File: config.mk
export PLATFORM = asap7
export DESIGN_NAME = uart_tx_arbiter
export DESIGN_NICKNAME = d
export VERILOG_FILES = /design/src/rtl/uart_arb_pkg.sv /design/src/rtl/rr_pick.sv /design/src/rtl/uart_tx_arbiter.sv
export SDC_FILE = /design/constraint.sdc
export NUM_CORES = 1
export LEC_CHECK = 0
export BUFFER_PORTS_ARGS = -buffer_cell BUFx2_ASAP7_75t_R
export CAP_MARGIN = 5
export CORE_ASPECT_RATIO = 0.5
export CORE_MARGIN = 1.2
export CORE_UTILIZATION = 56
export CORNER = TC
export CTS_BUF_LIST = BUFx16f_ASAP7_75t_R
export DETAILED_ROUTE_END_ITERATION = 10
export PLACE_DENSITY = 0.87
export SLEW_MARGIN = 10
export SYNTH_ARGS = -nofsm -noshare
export SYNTH_HDL_FRONTEND = slang
export SYNTH_SLANG_ARGS = --single-unit
File: constraint.sdc
# times in ps, capacitances in fF
create_clock -name clk -period 545 [get_ports clk]
set_input_delay 0 -clock clk [delete_from_list [all_inputs] [get_ports clk]]
set_output_delay 0 -clock clk [all_outputs]
set_load 5 [all_outputs]
File: src/rtl/uart_arb_pkg.sv
// Shared types, defaults and helpers for the UART transmit arbiter.
package uart_arb_pkg;

    localparam int unsigned N_REQ_DEF        = 4;
    localparam int unsigned IDLE_TIMEOUT_DEF = 1024;
    localparam int unsigned IDX_W            = 3;

    typedef enum logic {
        IDLE = 1'b0,
        LOCK = 1'b1
    } arb_state_t;

    // Width of the idle counter; IDLE_TIMEOUT >= 2 keeps this at least 1.
    function automatic int unsigned cnt_width(input int unsigned timeout_cycles);
        return $clog2(timeout_cycles);
    endfunction

    // Successor of idx modulo n.
    function automatic logic [IDX_W-1:0] rr_next(input logic [IDX_W-1:0] idx,
                                                 input int unsigned n);
        return ((32'(idx) + 32'd1) >= n) ? '0 : idx + IDX_W'(1);
    endfunction

endpackage

File: src/rtl/rr_pick.sv
// Combinational round-robin picker: first set request scanning rr, rr+1, ... mod N.
module rr_pick
    import uart_arb_pkg::*;
#(
    parameter int unsigned N = 4
) (
    input  logic [N-1:0]     req,
    input  logic [IDX_W-1:0] rr,
    output logic [IDX_W-1:0] idx,
    output logic             valid
);

    logic [2*N-1:0] dbl;
    logic [N-1:0]   rot;

    // Rotate so that bit k of rot corresponds to requester (rr + k) mod N.
    always_comb begin
        dbl   = {req, req};
        rot   = N'(dbl >> rr);
        idx   = '0;
        valid = 1'b0;
        for (int unsigned k = 0; k < N; k++) begin
            if (!valid && rot[k]) begin
                valid = 1'b1;
                idx   = ((32'(rr) + k) >= N) ? IDX_W'(32'(rr) + k - N)
                                             : IDX_W'(32'(rr) + k);
            end
        end
    end

endmodule

File: src/rtl/uart_tx_arbiter.sv
// Round-robin, message-locked arbiter feeding a single uart_tx buffer.
module uart_tx_arbiter
    import uart_arb_pkg::*;
#(
    parameter int unsigned N_REQ        = N_REQ_DEF,
    parameter int unsigned IDLE_TIMEOUT = IDLE_TIMEOUT_DEF
) (
    input  logic                 clk,
    input  logic                 reset,
    input  logic [N_REQ-1:0]     req,
    input  logic [8*N_REQ-1:0]   req_data,
    input  logic [N_REQ-1:0]     req_last,
    output logic [N_REQ-1:0]     ack,
    output logic [7:0]           tx_data,
    output logic                 tx_write,
    input  logic                 tx_full,
    output logic                 busy,
    output logic [IDX_W-1:0]     owner,
    output logic                 timeout
);

    localparam int unsigned      CNT_W   = cnt_width(IDLE_TIMEOUT);
    localparam logic [CNT_W-1:0] CNT_MAX = CNT_W'(IDLE_TIMEOUT - 1);

    arb_state_t       state, state_nx;
    logic [IDX_W-1:0] rr;
    logic [IDX_W-1:0] pick_idx;
    logic             pick_valid;
    logic [CNT_W-1:0] idle_cnt;
    logic             own_req;
    logic             own_last;
    logic [7:0]       own_data;
    logic             accept;
    logic             expire;

    rr_pick #(.N(N_REQ)) u_pick (
        .req   (req),
        .rr    (rr),
        .idx   (pick_idx),
        .valid (pick_valid)
    );

    // Select the current owner's request lane.
    always_comb begin
        own_req  = 1'b0;
        own_last = 1'b0;
        own_data = '0;
        for (int unsigned i = 0; i < N_REQ; i++) begin
            if (owner == IDX_W'(i)) begin
                own_req  = req[i];
                own_last = req_last[i];
                own_data = req_data[8*i +: 8];
            end
        end
    end

    always_ff @(posedge clk or posedge reset) begin
        if (reset) begin
            state <= IDLE;
        end else begin
            state <= state_nx;
        end
    end

    always_comb begin
        state_nx = state;
        case (state)
            IDLE:    if (pick_valid) state_nx = LOCK;
            LOCK:    if ((accept && own_last) || expire) state_nx = IDLE;
            default: state_nx = IDLE;
        endcase
    end

    // Accept is gated by tx_write because buffer_full lags a write by one cycle.
    always_comb begin
        accept = 1'b0;
        expire = 1'b0;
        if (state == LOCK) begin
            accept = own_req && !tx_full && !tx_write;
            expire = !own_req && (idle_cnt == CNT_MAX);
        end
        for (int unsigned i = 0; i < N_REQ; i++) begin
            ack[i] = accept && (owner == IDX_W'(i));
        end
    end

    always_ff @(posedge clk or posedge reset) begin
        if (reset) begin
            tx_write <= 1'b0;
            tx_data  <= '0;
            busy     <= 1'b0;
            owner    <= '0;
            timeout  <= 1'b0;
            rr       <= '0;
            idle_cnt <= '0;
        end else begin
            tx_write <= accept;
            timeout  <= expire;
            busy     <= (state_nx == LOCK);
            if (accept) begin
                tx_data <= own_data;
            end
            if (state == IDLE && pick_valid) begin
                owner <= pick_idx;
            end
            if (state == LOCK && !own_req && !expire) begin
                idle_cnt <= idle_cnt + CNT_W'(1);
            end else begin
                idle_cnt <= '0;
            end
            if ((accept && own_last) || expire) begin
                rr <= rr_next(owner, N_REQ);
            end
        end
    end

endmodule

File: asap7_excerpts/config.mk
# From asap7/config.mk (excerpt)
# The design's config.mk overrides what is set with ?=.
export DONT_USE_CELLS          = *x1p*_ASAP7* *xp*_ASAP7*
export DONT_USE_CELLS          += SDF* ICG*
export PLACE_DENSITY ?= 0.60
export MIN_ROUTING_LAYER       ?= M2
export MIN_CLK_ROUTING_LAYER   ?= M4
export MAX_ROUTING_LAYER       ?= M7
File: asap7_excerpts/tech.lef
# From asap7/lef/asap7_tech_1x_201209.lef (excerpt)
LAYER M2
  TYPE ROUTING ;
  DIRECTION HORIZONTAL ;
  WIDTH 0.018 ;
  PITCH 0.045 0.036 ;
END M2
LAYER M3
  TYPE ROUTING ;
  DIRECTION VERTICAL ;
  PITCH 0.036 ;
  WIDTH 0.018 ;
END M3
LAYER M4
  TYPE ROUTING ;
  DIRECTION HORIZONTAL ;
  PITCH 0.048 ;
  WIDTH 0.024 ;
END M4
LAYER M5
  TYPE ROUTING ;
  DIRECTION VERTICAL ;
  PITCH 0.048 ;
  WIDTH 0.024 ;
END M5
LAYER M6
  TYPE ROUTING ;
  DIRECTION HORIZONTAL ;
  PITCH 0.064 ;
  WIDTH 0.032 ;
END M6
LAYER M7
  TYPE ROUTING ;
  DIRECTION VERTICAL ;
  PITCH 0.064 ;
  WIDTH 0.032 ;
  TYPE ROUTING ;
  DIRECTION VERTICAL ;
END M7
# From asap7/lef/asap7sc7p5t_28_R_1x_220121a.lef (excerpt)
SITE asap7sc7p5t
  CLASS CORE ;
  SIZE 0.054 BY 0.270 ;
END asap7sc7p5t
File: asap7_excerpts/setRC.tcl
# From asap7/setRC.tcl (excerpt)
# kohm/um and fF/um, for estimates until the routed wires are extracted.
set_layer_rc -layer M2 -resistance 4.62311E-02 -capacitance 1.84542E-01
set_layer_rc -layer M3 -resistance 3.63251E-02 -capacitance 1.53955E-01
set_layer_rc -layer M4 -resistance 2.03083E-02 -capacitance 1.89434E-01
set_layer_rc -layer M5 -resistance 1.93005E-02 -capacitance 1.71593E-01
set_layer_rc -layer M6 -resistance 1.18619E-02 -capacitance 1.76146E-01
set_layer_rc -layer M7 -resistance 1.25311E-02 -capacitance 1.47030E-01
set_wire_rc -signal -resistance 3.23151E-02 -capacitance 1.73323E-01
set_wire_rc -clock -resistance 5.13971E-02 -capacitance 1.44549E-01
File: asap7_excerpts/cells.lib
/* Parts of the Liberty data used for synthesis and timing (excerpt, values as in the source). It
   holds, for a selection of cell families, the type with the most instances after synthesis of the
   first run. It also covers part of the worst setup path after layout of the first run. Delay
   tables are given for some arcs of that path, cut to the rows and columns near its slews and
   loads. Of an arc's conditions, only those that set its delay on the path are kept. The other
   tables are samples, cut to their first index points. All files have the units and conditions of
   the first. Everything else is left out. */
/* asap7/lib/NLDM/asap7sc7p5t_INVBUF_RVT_TT_nldm_220122.lib.gz */
library (asap7sc7p5t_INVBUF_RVT_TT_nldm_211120) {
  delay_model : table_lookup;
  capacitive_load_unit (1,ff);
  leakage_power_unit : "1pW";
  time_unit : "1ps";
  voltage_unit : "1V";
  nom_temperature : 25;
  nom_voltage : 0.7;
  operating_conditions (PVT_0P7V_25C) {
    process : 1;
    temperature : 25;
    voltage : 0.7;
  }
  lu_table_template (delay_template_7x7_x1) {
    variable_1 : input_net_transition;
    variable_2 : total_output_net_capacitance;
  }
  cell (BUFx3_ASAP7_75t_R) {
    area : 0.08748;
    pin (Y) {
      direction : output;
      function : "A";
      timing () {
        related_pin : "A";
        timing_sense : positive_unate;
        timing_type : combinational;
        cell_rise (delay_template_7x7_x1) {
          index_1 ("5, 10, 20, 40");
          index_2 ("2.88, 5.76, 11.52, 23.04");
          values ( \
            "17.743, 21.9643, 29.8402, 45.2127", \
            "19.5031, 23.7218, 31.6066, 46.9681", \
            "22.7706, 26.961, 34.7612, 50.1283", \
            "28.069, 32.3295, 40.228, 55.5787" \
          );
        }
      }
    }
    pin (A) {
      direction : input;
      capacitance : 0.62959;
    }
  }
  cell (INVx1_ASAP7_75t_R) {
    area : 0.04374;
    leakage_power () {
      value : 51.1588;
    }
    pin (Y) {
      direction : output;
      function : "!A";
    }
    pin (A) {
      direction : input;
      capacitance : 0.619928;
    }
  }
  cell (INVx2_ASAP7_75t_R) {
    area : 0.05832;
    pin (Y) {
      direction : output;
      function : "!A";
      timing () {
        related_pin : "A";
        timing_sense : negative_unate;
        timing_type : combinational;
        cell_rise (delay_template_7x7_x1) {
          index_1 ("20, 40, 80");
          index_2 ("5.76, 11.52, 23.04, 46.08");
          values ( \
            "20.7805, 32.1129, 54.7735, 100.292", \
            "27.8112, 39.6002, 62.1793, 107.58", \
            "38.1003, 53.869, 77.4781, 122.866" \
          );
        }
      }
    }
    pin (A) {
      direction : input;
      capacitance : 1.19281;
    }
  }
}
/* asap7/lib/NLDM/asap7sc7p5t_OA_RVT_TT_nldm_211120.lib.gz */
library (asap7sc7p5t_OA_RVT_TT_nldm_211120) {
  lu_table_template (delay_template_7x7_x1) {
    variable_1 : input_net_transition;
    variable_2 : total_output_net_capacitance;
  }
  cell (OA211x2_ASAP7_75t_R) {
    area : 0.11664;
    leakage_power () {
      value : 158.446;
    }
    pin (Y) {
      direction : output;
      function : "(A1 * B * C) + (A2 * B * C)";
      timing () {
        related_pin : "C";
        timing_sense : positive_unate;
        timing_type : combinational;
        when : "(A1 * A2 * B)";
        cell_fall (delay_template_7x7_x1) {
          index_1 ("40, 80");
          index_2 ("1.44, 2.88");
          values ( \
            "49.774, 53.8421", \
            "64.0913, 68.2256" \
          );
        }
      }
    }
    pin (A1) {
      direction : input;
      capacitance : 0.488092;
    }
    pin (A2) {
      direction : input;
      capacitance : 0.516908;
    }
    pin (B) {
      direction : input;
      capacitance : 0.393812;
    }
    pin (C) {
      direction : input;
      capacitance : 0.404454;
    }
  }
}
/* asap7/lib/NLDM/asap7sc7p5t_SEQ_RVT_TT_nldm_220123.lib */
library (asap7sc7p5t_SEQ_RVT_TT_nldm_220123) {
  power_lut_template (passive_power_template_7x1) {
    variable_1 : input_transition_time;
  }
  cell (DFFASRHQNx1_ASAP7_75t_R) {
    area : 0.37908;
    leakage_power () {
      value : 288.555;
    }
    pin (QN) {
      direction : output;
      function : "IQN";
    }
    pin (CLK) {
      direction : input;
      capacitance : 0.462899;
      internal_power () {
        when : "(!D * !RESETN * !SETN * !QN)";
        rise_power (passive_power_template_7x1) {
          index_1 ("5, 10");
          values ( \
            "0.267014, 0.264108" \
          );
        }
      }
    }
    pin (D) {
      direction : input;
      capacitance : 0.561679;
    }
    pin (RESETN) {
      direction : input;
      capacitance : 0.73979;
    }
    pin (SETN) {
      direction : input;
      capacitance : 1.07945;
    }
    ff (IQN,IQNN) {
      clear : "!SETN";
      clocked_on : "CLK";
      next_state : "!D";
      preset : "!RESETN";
    }
  }
}
/* asap7/lib/NLDM/asap7sc7p5t_SIMPLE_RVT_TT_nldm_211120.lib.gz */
library (asap7sc7p5t_SIMPLE_RVT_TT_nldm_211120) {
  lu_table_template (delay_template_7x7_x1) {
    variable_1 : input_net_transition;
    variable_2 : total_output_net_capacitance;
  }
  cell (AND3x1_ASAP7_75t_R) {
    area : 0.08748;
    pin (Y) {
      direction : output;
      function : "(A * B * C)";
      timing () {
        related_pin : "C";
        timing_sense : positive_unate;
        timing_type : combinational;
        cell_rise (delay_template_7x7_x1) {
          index_1 ("40, 80");
          index_2 ("0.72, 1.44");
          values ( \
            "28.9377, 32.7618", \
            "33.3822, 37.2865" \
          );
        }
      }
    }
    pin (A) {
      direction : input;
      capacitance : 0.589755;
    }
    pin (B) {
      direction : input;
      capacitance : 0.553015;
    }
    pin (C) {
      direction : input;
      capacitance : 0.55229;
    }
  }
  cell (NAND2x1_ASAP7_75t_R) {
    area : 0.08748;
    leakage_power () {
      value : 91.2355;
    }
    pin (Y) {
      direction : output;
      function : "(!A) + (!B)";
    }
    pin (A) {
      direction : input;
      capacitance : 0.990183;
    }
    pin (B) {
      direction : input;
      capacitance : 0.990331;
    }
  }
  cell (OR3x1_ASAP7_75t_R) {
    area : 0.08748;
    pin (Y) {
      direction : output;
      function : "(A) + (B) + (C)";
      timing () {
        related_pin : "B";
        timing_sense : positive_unate;
        timing_type : combinational;
        cell_fall (delay_template_7x7_x1) {
          index_1 ("10, 20");
          index_2 ("5.76, 11.52");
          values ( \
            "48.3869, 67.5059", \
            "50.7821, 69.9154" \
          );
        }
      }
    }
    pin (A) {
      direction : input;
      capacitance : 0.591509;
    }
    pin (B) {
      direction : input;
      capacitance : 0.553062;
    }
    pin (C) {
      direction : input;
      capacitance : 0.553348;
    }
  }
}
Use of the excerpt's cells after synthesis of the first run:

Cells by type
* INVx1: number 37, total area 1.618 sq um
* NAND2x1: number 26, total area 2.274 sq um
* DFFASRHQNx1: number 25, total area 9.477 sq um
* OA211x2: number 21, total area 2.449 sq um
* OR3x1: number 12, total area 1.050 sq um
* AND3x1: number 10, total area 0.875 sq um
* BUFx3: number 3, total area 0.262 sq um
* INVx2: number 1, total area 0.058 sq um
* other types (19): number 58, total area 6.240 sq um
* total: number 193, total area 24.305 sq um

Worst setup path after layout of the first run, arc by arc:

Extracted parasitics: loads include the wires, and delays are computed at the effective capacitance, not at the whole load.

* path type: register -> output
* launch clock arrival: 36.6 ps

Arcs
* DFFASRHQNx1: arc CLK to QN, transitions rise to rise, wire delay to the input 0.0 ps, slew at the input 11.5 ps, fanout 1, output load 0.83 fF, arc delay 54.3 ps, arrival at the output 91.0 ps
* BUFx3: arc A to Y, transitions rise to rise, wire delay to the input 0.1 ps, slew at the input 19.8 ps, fanout 16, output load 10.26 fF, arc delay 32.2 ps, arrival at the output 123.3 ps
* INVx1: arc A to Y, transitions rise to fall, wire delay to the input 1.8 ps, slew at the input 36.4 ps, fanout 13, output load 7.64 fF, arc delay 39.2 ps, arrival at the output 164.2 ps
* OA211x2: arc C to Y, transitions fall to fall, wire delay to the input 0.7 ps, slew at the input 59.5 ps, fanout 2, output load 1.24 fF, arc delay 56.2 ps, arrival at the output 221.1 ps
* OR3x1: arc B to Y, transitions fall to fall, wire delay to the input 0.1 ps, slew at the input 15.2 ps, fanout 9, output load 7.07 fF, arc delay 53.4 ps, arrival at the output 274.5 ps
* INVx2: arc A to Y, transitions fall to rise, wire delay to the input 0.5 ps, slew at the input 56.6 ps, fanout 16, output load 14.86 fF, arc delay 51.5 ps, arrival at the output 326.6 ps
* AND3x1: arc C to Y, transitions rise to rise, wire delay to the input 1.6 ps, slew at the input 76.3 ps, fanout 1, output load 0.62 fF, arc delay 32.4 ps, arrival at the output 360.6 ps
* BUFx2: arc A to Y, transitions rise to rise, wire delay to the input 0.0 ps, slew at the input 13.1 ps, fanout 1, output load 5.35 fF, arc delay 28.1 ps, arrival at the output 388.8 ps

* arrival time: 389.5 ps
* data required time: 545.0 ps
* path slack: 155.5 ps

==> results of run 1 <==
-- sequential cells by signal (all words and copies together) (netlist names) --
register / cells
busy: 1
idle_cnt: 10
owner: 2
rr: 2
timeout: 1
tx_data: 8
tx_write: 1
-- metrics by stage --
| stage | cell area [um2] | power [mW] | hold WS, ps |
|---|---|---|---|
| finish | 30.7 | 0.328 | 15.7 |
| global route | 30.7 | 0.340 | 17.8 |
| CTS | 30.7 | 0.328 | 16.8 |
| detailed placement | 29.7 | 0.268 | 56.6 |
| global placement | 29.7 | 0.264 | 56.2 |
| floorplan | 25.4 | 0.243 | 28.0 |
-- power breakdown --
group | internal [mW] | leakage [nW] | switching, mW
combinational | 0.0777 | 15.6 | 0.102
clock | 0.0391 | 1.64 | 0.0211
sequential | 0.0699 | 4.00 | 0.0173
total | 0.187 | 21.2 | 0.141
-- worst paths after layout --
| path | from | to | cells past startpoint |
|---|---|---|---|
| worst min register to register | tx_data[5] | tx_data[5] | 1 |
| worst max-delay path | owner[0] | ack[3] | 7 |
| worst min-delay path | reset | tx_data[3] | 2 |
| min in group clk | req_data[27] | tx_data[3] | 5 |
| max in group asynchronous | reset | idle_cnt[2] | 2 |
| worst max register to register | owner[0] | rr[0] | 7 |
-- layout make-up --
| type | instances | area (um2) |
|---|---|---|
| sequential | 25 | 9.48 |
| timing repair buffer | 61 | 4.48 |
| tap | 32 | 0.933 |
| tie | 26 | 1.14 |
| clock buffer | 3 | 0.962 |
| clock inverter | 1 | 0.0875 |
| fill | 211 | 9.14 |
| multi-input combinational | 115 | 12.0 |
| inverter | 38 | 1.68 |
-- worst max-delay path, cell delays in order, from the launching register on --
cell         delay, ps
DFFASRHQNx1         54
BUFx3               32
INVx1               39
OA211x2             56
OR3x1               53
INVx2               52
AND3x1              32
BUFx2               28
-- layout by cell type, fill, tap and decap left out --
cell type / n
AND2x2: 5
AND3x1: 10
AO21x1: 3
AO21x2: 2
AO22x2: 1
AO32x1: 2
AOI221x1: 2
AOI22x1: 1
BUFx16f: 3
BUFx2: 59
BUFx3: 2
DFFASRHQNx1: 25
INVx1: 37
INVx2: 1
INVx4: 1
NAND2x1: 26
NOR2x1: 3
NOR2x2: 1
OA211x2: 21
OA21x2: 5
OAI21x1: 12
OAI22x1: 1
OR2x2: 2
OR3x1: 12
OR5x1: 2
TIEHIx1: 25
TIELOx1: 1
XOR2x2: 4
-- per-layer routing --
metal / wire length, um / share of wire / global-route usage
M2: 165 / 0.32 / 0.152
M3: 249 / 0.48 / 0.160
M4: 61 / 0.12 / 0.0377
M5: 46 / 0.088 / 0.0472
M6: 0 / 0 / 0
M7: 0 / 0 / 0
-- cells by family (layout without fill, tap and decap cells) --
logic type,after synthesis,after routing,synth area share
AO/OA/AOI/OAI,50,50,0.243
other,2,26,0.00360
buffers and inverters,51,103,0.113
flip-flops,25,25,0.390
XOR/XNOR,4,4,0.0264
AND/OR/NAND/NOR,61,61,0.224
==> reports/metrics.csv, run 1 <==
metric,value,unit
syn_avg_cell_area,0.126,um2
crit_path_start_kind,flop,
reg2reg_slack,178,ps
rsz0062_at_grt,false,
area_delta_synth_final,26.5,%
yosysWarnings,1,
setup_slack,156,ps
max_freq,2570,MHz
dp_hpwl,416,um
cts_buffers,3,
first_global_vias,1898,
ir_drop,3.07,mV
synth_cells,193,
dieArea,82.7,um2
die_h,7.06,um
vias_per_cell,6.52,
cp.arrival,390,ps
crit_type,reg2out,
grt_pass1_wl,857,um
synth_area_leaders,"DFFASRHQNx1 39%, OA211x2 10%, NAND2x1 9.4%, INVx1 6.7%, OAI21x1 5.8%",
overflow,0,
place_ws,180,ps
slew_violations,0,
drtAntennaViolNets,0,
tightestPinTransition,213,ps
grt_util_all_layers,0.0805,
hold_viol_final,0,
finalNonFillerCells,301,
path_clk_slew,12,ps
dr.pass1.iters,3,
ys_seq_elements,25,
design.core.area,39.9,um2
utilization,0.771,
gp_congestion,0.574,
wl_per_cell,1.73,um
status,"complete, no violations",
slew_headroom,0.333,
powerDensity,10700,nW/um2
initial_core_util,0.609,
fin_worst_skew,1.59,ps
ys_seq_area_frac,0.390,
post-route-period-util,0.715,
leakage,21.2,nW
drt_iter0_markers,27,
num_vias,1963,
io-pin-count,61,
drt-total-wl,521,um
yosysMostFrequentCell,INVx1,
rows,16,
die_w,11.7,um
ys_async_sr_fraction,1.00,
yosysTopAreaCell,DFFASRHQNx1,
drive_above_1_share,0.398,
htree_num_levels,1,
required,545,ps
cts_tree,built,
synth-main-ff-cell,DFFASRHQNx1,
drc_errors,0,
syn_area,24.3,um2
synth_top_area_frac,0.390,
port_buffers,59,
synthTopCellsByCount,"37 x INVx1, 26 x NAND2x1, 25 x DFFASRHQNx1",
cts_num_sinks,25,
final_nets,313,
synth.distinct_cells,27,
clockBufferDepth,2,
min_path_type,in2async,
fin_crit,390,ps
clkLatencyLatePin,37,ps
placedCellCount,297,
cts.hold.buffers_added,0,
cts_setup_buffers,0,
crit_fanout,16,
ctsResizeCount,0,
end_kind,primary output,
fin_setup_tns,0,ps
finalSetupViolCount,0,
diodes,0,
maxCapViolCount,0,
grt_max_degree,42,
clock-root-buffer,BUFx16f,
(Power assumes the default switching activity.)
==> inputs of run 2 (changes only) <==
--- a/config.mk
+++ b/config.mk
@@ -9,11 +9,11 @@
 export CAP_MARGIN = 5
 export CORE_ASPECT_RATIO = 0.5
 export CORE_MARGIN = 1.2
-export CORE_UTILIZATION = 56
+export CORE_UTILIZATION = 47
 export CORNER = TC
 export CTS_BUF_LIST = BUFx16f_ASAP7_75t_R
 export DETAILED_ROUTE_END_ITERATION = 10
-export PLACE_DENSITY = 0.87
+export PLACE_DENSITY = 0.78
 export SLEW_MARGIN = 10
 export SYNTH_ARGS = -nofsm -noshare
 export SYNTH_HDL_FRONTEND = slang
==> constraint.sdc (replaced) <==
# times in ps, capacitances in fF
create_clock -name clk -period 324 [get_ports clk]
set_input_delay 0 -clock clk [delete_from_list [all_inputs] [get_ports clk]]
set_output_delay 0 -clock clk [all_outputs]
set_load 5 [all_outputs]
==> reports/metrics.csv, run 2 (synthesis gave the netlist of run 1 again) <==
metric,value,unit,change
design.core.area,49.1,um2,+23%
dieArea,94.1,um2,+14%
dpl_cell_area,30.2,um2,+1.8%
port_buffers,59,,unchanged
fin_crit,311,ps,
cp.arrival,311,ps,-79 ps
clkLatencyLatePin,39,ps,+2 ps
hold_viol_final,0,,unchanged
layout_commonest_cell,BUFx2,,
finalSetupViolCount,0,,unchanged
num_vias,1995,,+1.6%
fin_setup_tns,0,ps,unchanged
grt_max_degree,41,,-2.4%
clock-root-buffer,BUFx16f,,
crit_type,reg2out,,
drc_errors,0,,unchanged
wl_per_cell,1.59,um,-8.0%
htree_num_levels,1,,unchanged
clockBufferDepth,2,,unchanged
setup_slack,13.3,ps,-142 ps
final_nets,317,,+1.3%
regMostFlops,idle_cnt,,
place_ws,36.5,ps,-144 ps
grt_use_m4,0.0311,,-0.00661
cts_tree,built,,
drt_iter0_markers,40,,+48%
first_global_vias,1967,,+3.6%
slew_headroom,0.335,,+0.00177
drtAntennaViolNets,0,,unchanged
initial_core_util,0.495,,-0.114
post-route-period-util,0.959,,
max_freq,3220,MHz,
slew_violations,0,,unchanged
busiest_layer,M3,,
top_regs,"idle_cnt x10, tx_data x8",,
dr.pass1.iters,4,,+1
vias_per_cell,6.46,,-1.0%
num-fill-cells,284,,+35%
cts_buffers,3,,unchanged
gp_congestion,0.538,,-6.4%
overflow,0,,unchanged
area_delta_synth_final,28.7,%,
io-pin-count,61,,unchanged
crit_path_start_kind,flop,,
rsz0062_at_grt,false,,
cts.hold.buffers_added,0,,unchanged
dp_hpwl,393,um,-5.5%
tightestPinTransition,213,ps,-0.566 ps
powerDensity,17900,nW/um2,+68%
grt_util_all_layers,0.0646,,-0.0160
die_h,7.49,um,+6.0%
holdWs,15.3,ps,-0.481 ps
finalNonFillerCells,309,,+2.7%
ir_drop,5.88,mV,+92%
fin_worst_skew,3.74,ps,+2.15 ps
maxCapViolCount,0,,unchanged
grt.m2_usage,0.123,,-0.0294
end_kind,primary output,,
grt_pass1_wl,828,um,-3.4%
use_m3,0.130,,-0.0301
cts_num_sinks,25,,unchanged
drive_above_1_share,0.407,,+0.00882
min_path_type,in2async,,
die_w,12.6,um,+7.3%
largest_register_ff_count,10,,unchanged
placedCellCount,305,,+2.7%
path_clk_slew,13,ps,about the same
diodes,0,,unchanged
crit_fanout,16,,unchanged
status,"complete, no violations",,
drt-total-wl,492,um,-5.6%
rows,18,,+2
leakage,21.9,nW,+3.5%
required,324,ps,-221 ps
final_cell_mix,"59 x BUFx2, 37 x INVx1, 26 x NAND2x1",,
final_area,31.3,um2,+1.8%
==> run 2: cell count changes in the layout (fill, tap and decap cells not counted) <==
cell    before  now
BUFx3        2    5
BUFx6f       0    1
INVx2        1    0
INVx3        0    1
==> run 2: critical path, cell delays in order (launching register included) <==
cell         delay (ps)
DFFASRHQNx1          76
INVx1                21
OA211x2              44
OR3x1                40
INVx3                31
AND3x1               31
BUFx2                28
==> run 2: layer usage <==
| layer | up-vias | share of wire | routed length (um) |
|---|---|---|---|
| M5 | 0 | 0.075 | 37 |
| M6 | 0 | 0 | 0 |
| M3 | 140 | 0.49 | 239 |
| M7 | - | 0 | 0 |
| M1 | 769 | - | - |
| M2 | 1047 | 0.32 | 159 |
| M4 | 39 | 0.11 | 55 |
==> run 2: final timing paths <==
kind / startpoint / to / slack [ps] / cells past startpoint
max reg2reg: idle_cnt[1] / rr[0] / 34 / 5
max in group asynchronous: reset / rr[0] / 274 / 2
min in group clk: req_data[29] / tx_data[5] / 16 / 5
min: reset / busy / 15 / 2
max: owner[0] / ack[2] / 13 / 6
min reg2reg: tx_data[6] / tx_data[6] / 56 / 1
==> run 2: power breakdown <==
group / internal [mW] / leakage [nW] / total (mW) / switching, mW
Sequential: 0.118 / 4.00 / 0.149 / 0.0311
Combinational: 0.138 / 16.3 / 0.309 / 0.171
Clock: 0.0658 / 1.64 / 0.101 / 0.0356
Total: 0.321 / 21.9 / 0.559 / 0.238
==> run 2: repair_timing <==
action                                  in CTS  in global routing
resized for setup                            0                  1
setup buffers                                0                  0
endpoints found under the setup margin       0                  4
==> run 2: metrics by stage <==
stage / utilization / power, mW
3_5_place_dp: 0.616 / 0.460
5_1_grt: 0.638 / 0.581
6_report: 0.638 / 0.559
2_1_floorplan: - / 0.408
4_1_cts: 0.637 / 0.561
3_3_place_gp: 0.616 / 0.457
==> run 2: layout make-up <==
cell class                 count  area [um2]  share of cell area
clock buffer                   3       0.962              0.0308
clock inverter                 1      0.0875             0.00280
inverter                      38        1.69              0.0541
multi-input combinational    115        12.0               0.384
sequential                    25        9.48               0.303
tap                           36        1.05              0.0336
tie                           26        1.14              0.0363
timing repair buffer          65        4.88               0.156
==> inputs of run 3 (changes only) <==
--- a/config.mk
+++ b/config.mk
@@ -14,6 +14,7 @@
 export CTS_BUF_LIST = BUFx16f_ASAP7_75t_R
 export DETAILED_ROUTE_END_ITERATION = 10
 export PLACE_DENSITY = 0.78
+export RECOVER_POWER = 100
 export SLEW_MARGIN = 10
 export SYNTH_ARGS = -nofsm -noshare
 export SYNTH_HDL_FRONTEND = slang
==> reports/metrics.csv, run 3 (synthesis gave the netlist of run 1 again) <==
metric,value,unit,change
status,"complete, no violations",,
cts_num_sinks,25,,unchanged
largest_register_ff_count,10,,unchanged
finalPower,557,uW,-0.42%
min_path_type,in2async,,
required,324,ps,about the same
htree_num_levels,1,,unchanged
finalSetupViolCount,0,,unchanged
drtAntennaViolNets,0,,unchanged
leakage,21.7,nW,-1.0%
wl_per_cell,1.57,um,-1.2%
fin_crit,307,ps,-3.74 ps
overflow,0,,unchanged
final_area,31.2,um2,-0.19%
drt_iter0_markers,40,,unchanged
cts_setup_buffers,0,,unchanged
reg2reg_slack,28,ps,-6 ps
die_w,12.6,um,unchanged
drt-total-wl,486,um,-1.2%
dr.pass1.iters,4,,unchanged
crit_end,ack[2],,
drc_errors,0,,unchanged
fin_setup_tns,0,ps,unchanged
crit_start,owner[0],,
path_clk_slew,13,ps,about the same
crit_path_start_kind,flop,,
regMostFlops,idle_cnt,,
post-route-period-util,0.947,,-0.0115
first_global_vias,1967,,unchanged
clock-root-buffer,BUFx16f,,
r2r_cells,5,,unchanged
cts_tree,built,,
dpl_cell_area,30.2,um2,unchanged
io-pin-count,61,,unchanged
tightestPinTransition,209,ps,-3.60 ps
dp_hpwl,393,um,unchanged
dieArea,94.1,um2,unchanged
num_vias,1964,,-1.6%
num-fill-cells,286,,+0.70%
end_kind,primary output,,
powerDensity,17800,nW/um2,-0.23%
ir_drop,5.86,mV,-0.31%
cp.arrival,307,ps,-4 ps
rows,18,,unchanged
grt_pass1_wl,828,um,unchanged
gp_congestion,0.538,,unchanged
diodes,0,,unchanged
slew_violations,0,,unchanged
initial_core_util,0.495,,unchanged
fin_worst_skew,2.58,ps,-1.16 ps
design.core.area,49.1,um2,unchanged
grt_util_all_layers,0.0646,,unchanged
rr_endpoint,rr[0],,
drt-m2-wl,160,um,+0.63%
port_buffers,59,,unchanged
final_cell_mix,"62 x BUFx2, 37 x INVx1, 26 x NAND2x1",,
vias_per_cell,6.36,,-1.6%
layout_commonest_cell,BUFx2,,
final_nets,317,,unchanged
clkLatencyLatePin,38,ps,about the same
crit_type,reg2out,,
wl_m4,55,um,unchanged
drive_above_1_share,0.403,,-0.00366
clockBufferDepth,2,,unchanged
hold_viol_final,0,,unchanged
crit_fanout,16,,unchanged
dr_wl_m3,228,um,-4.6%
top_regs,"idle_cnt x10, tx_data x8",,
timing.rr.start,idle_cnt[1],,
maxCapViolCount,0,,unchanged
area_delta_synth_final,28.5,%,
die_h,7.49,um,unchanged
slew_headroom,0.346,,+0.0112
rsz0062_at_grt,false,,
max_freq,3260,MHz,+1.2%
cts_buffers,3,,unchanged
grt_max_degree,41,,unchanged
==> run 3: worst min-delay path by stage <==
stage / from / to / slack (ps) / cells past startpoint
2_1_floorplan: reset / busy / 28 / 1
3_3_place_gp: reset / tx_data[2] / 56 / 2
3_5_place_dp: tx_data[7] / tx_data[7] / 57 / 1
4_1_cts: reset / tx_data[2] / 16 / 2
5_1_grt: req[3] / owner[1] / 18 / 3
6_report: reset / tx_data[2] / 14 / 2
==> run 3: through the flow <==
stage                     utilization  hold WS (ps)  setup slack (ps)  std cells
final                           0.636          13.6              17.1        309
after global routing            0.636          17.5              5.79        309
after CTS                       0.637          16.2              7.59        309
after detailed placement        0.616          56.7              36.5        305
after global placement          0.616          56.5              43.2        305
after floorplan                     -          28.0              34.5        217
==> run 3: repair_timing <==
action,4_1_cts,5_1_grt
hold endpoints to repair,0,0
setup endpoints to repair,0,4
gates resized for setup,0,1
hold buffers,0,0
==> run 3: layout make-up <==
type | instances | area [um2] | share of cell area
Tap cell | 36 | 1.05 | 0.0336
Tie cell | 26 | 1.14 | 0.0364
Inverter | 38 | 1.69 | 0.0542
Multi-Input combinational cell | 115 | 12.0 | 0.384
Clock buffer | 3 | 0.962 | 0.0308
Timing Repair Buffer | 65 | 4.84 | 0.155
Clock inverter | 1 | 0.0875 | 0.00280
Sequential cell | 25 | 9.48 | 0.303
==> run 3: critical path: stages (launching register included) <==
cell and delay [ps]:
DFFASRHQNx1 76, INVx1 19, OA211x2 43, OR3x1 39
INVx3 30, AND3x1 30, BUFx2 28
==> run 3: metal layers <==
metal  share of wire  vias to the layer above  track usage
M5             0.084                        0       0.0330
M4              0.11                       42       0.0311
M6                 0                        0            0
M7                 0                        -            0
M2              0.33                     1034        0.123
M1                 -                      769            -
M3              0.47                      119        0.130
==> run 3: power breakdown <==
part	switching [mW]	internal [mW]	total, mW
Sequential	0.0312	0.118	0.149
Clock	0.0358	0.0658	0.102
Combinational	0.170	0.136	0.306
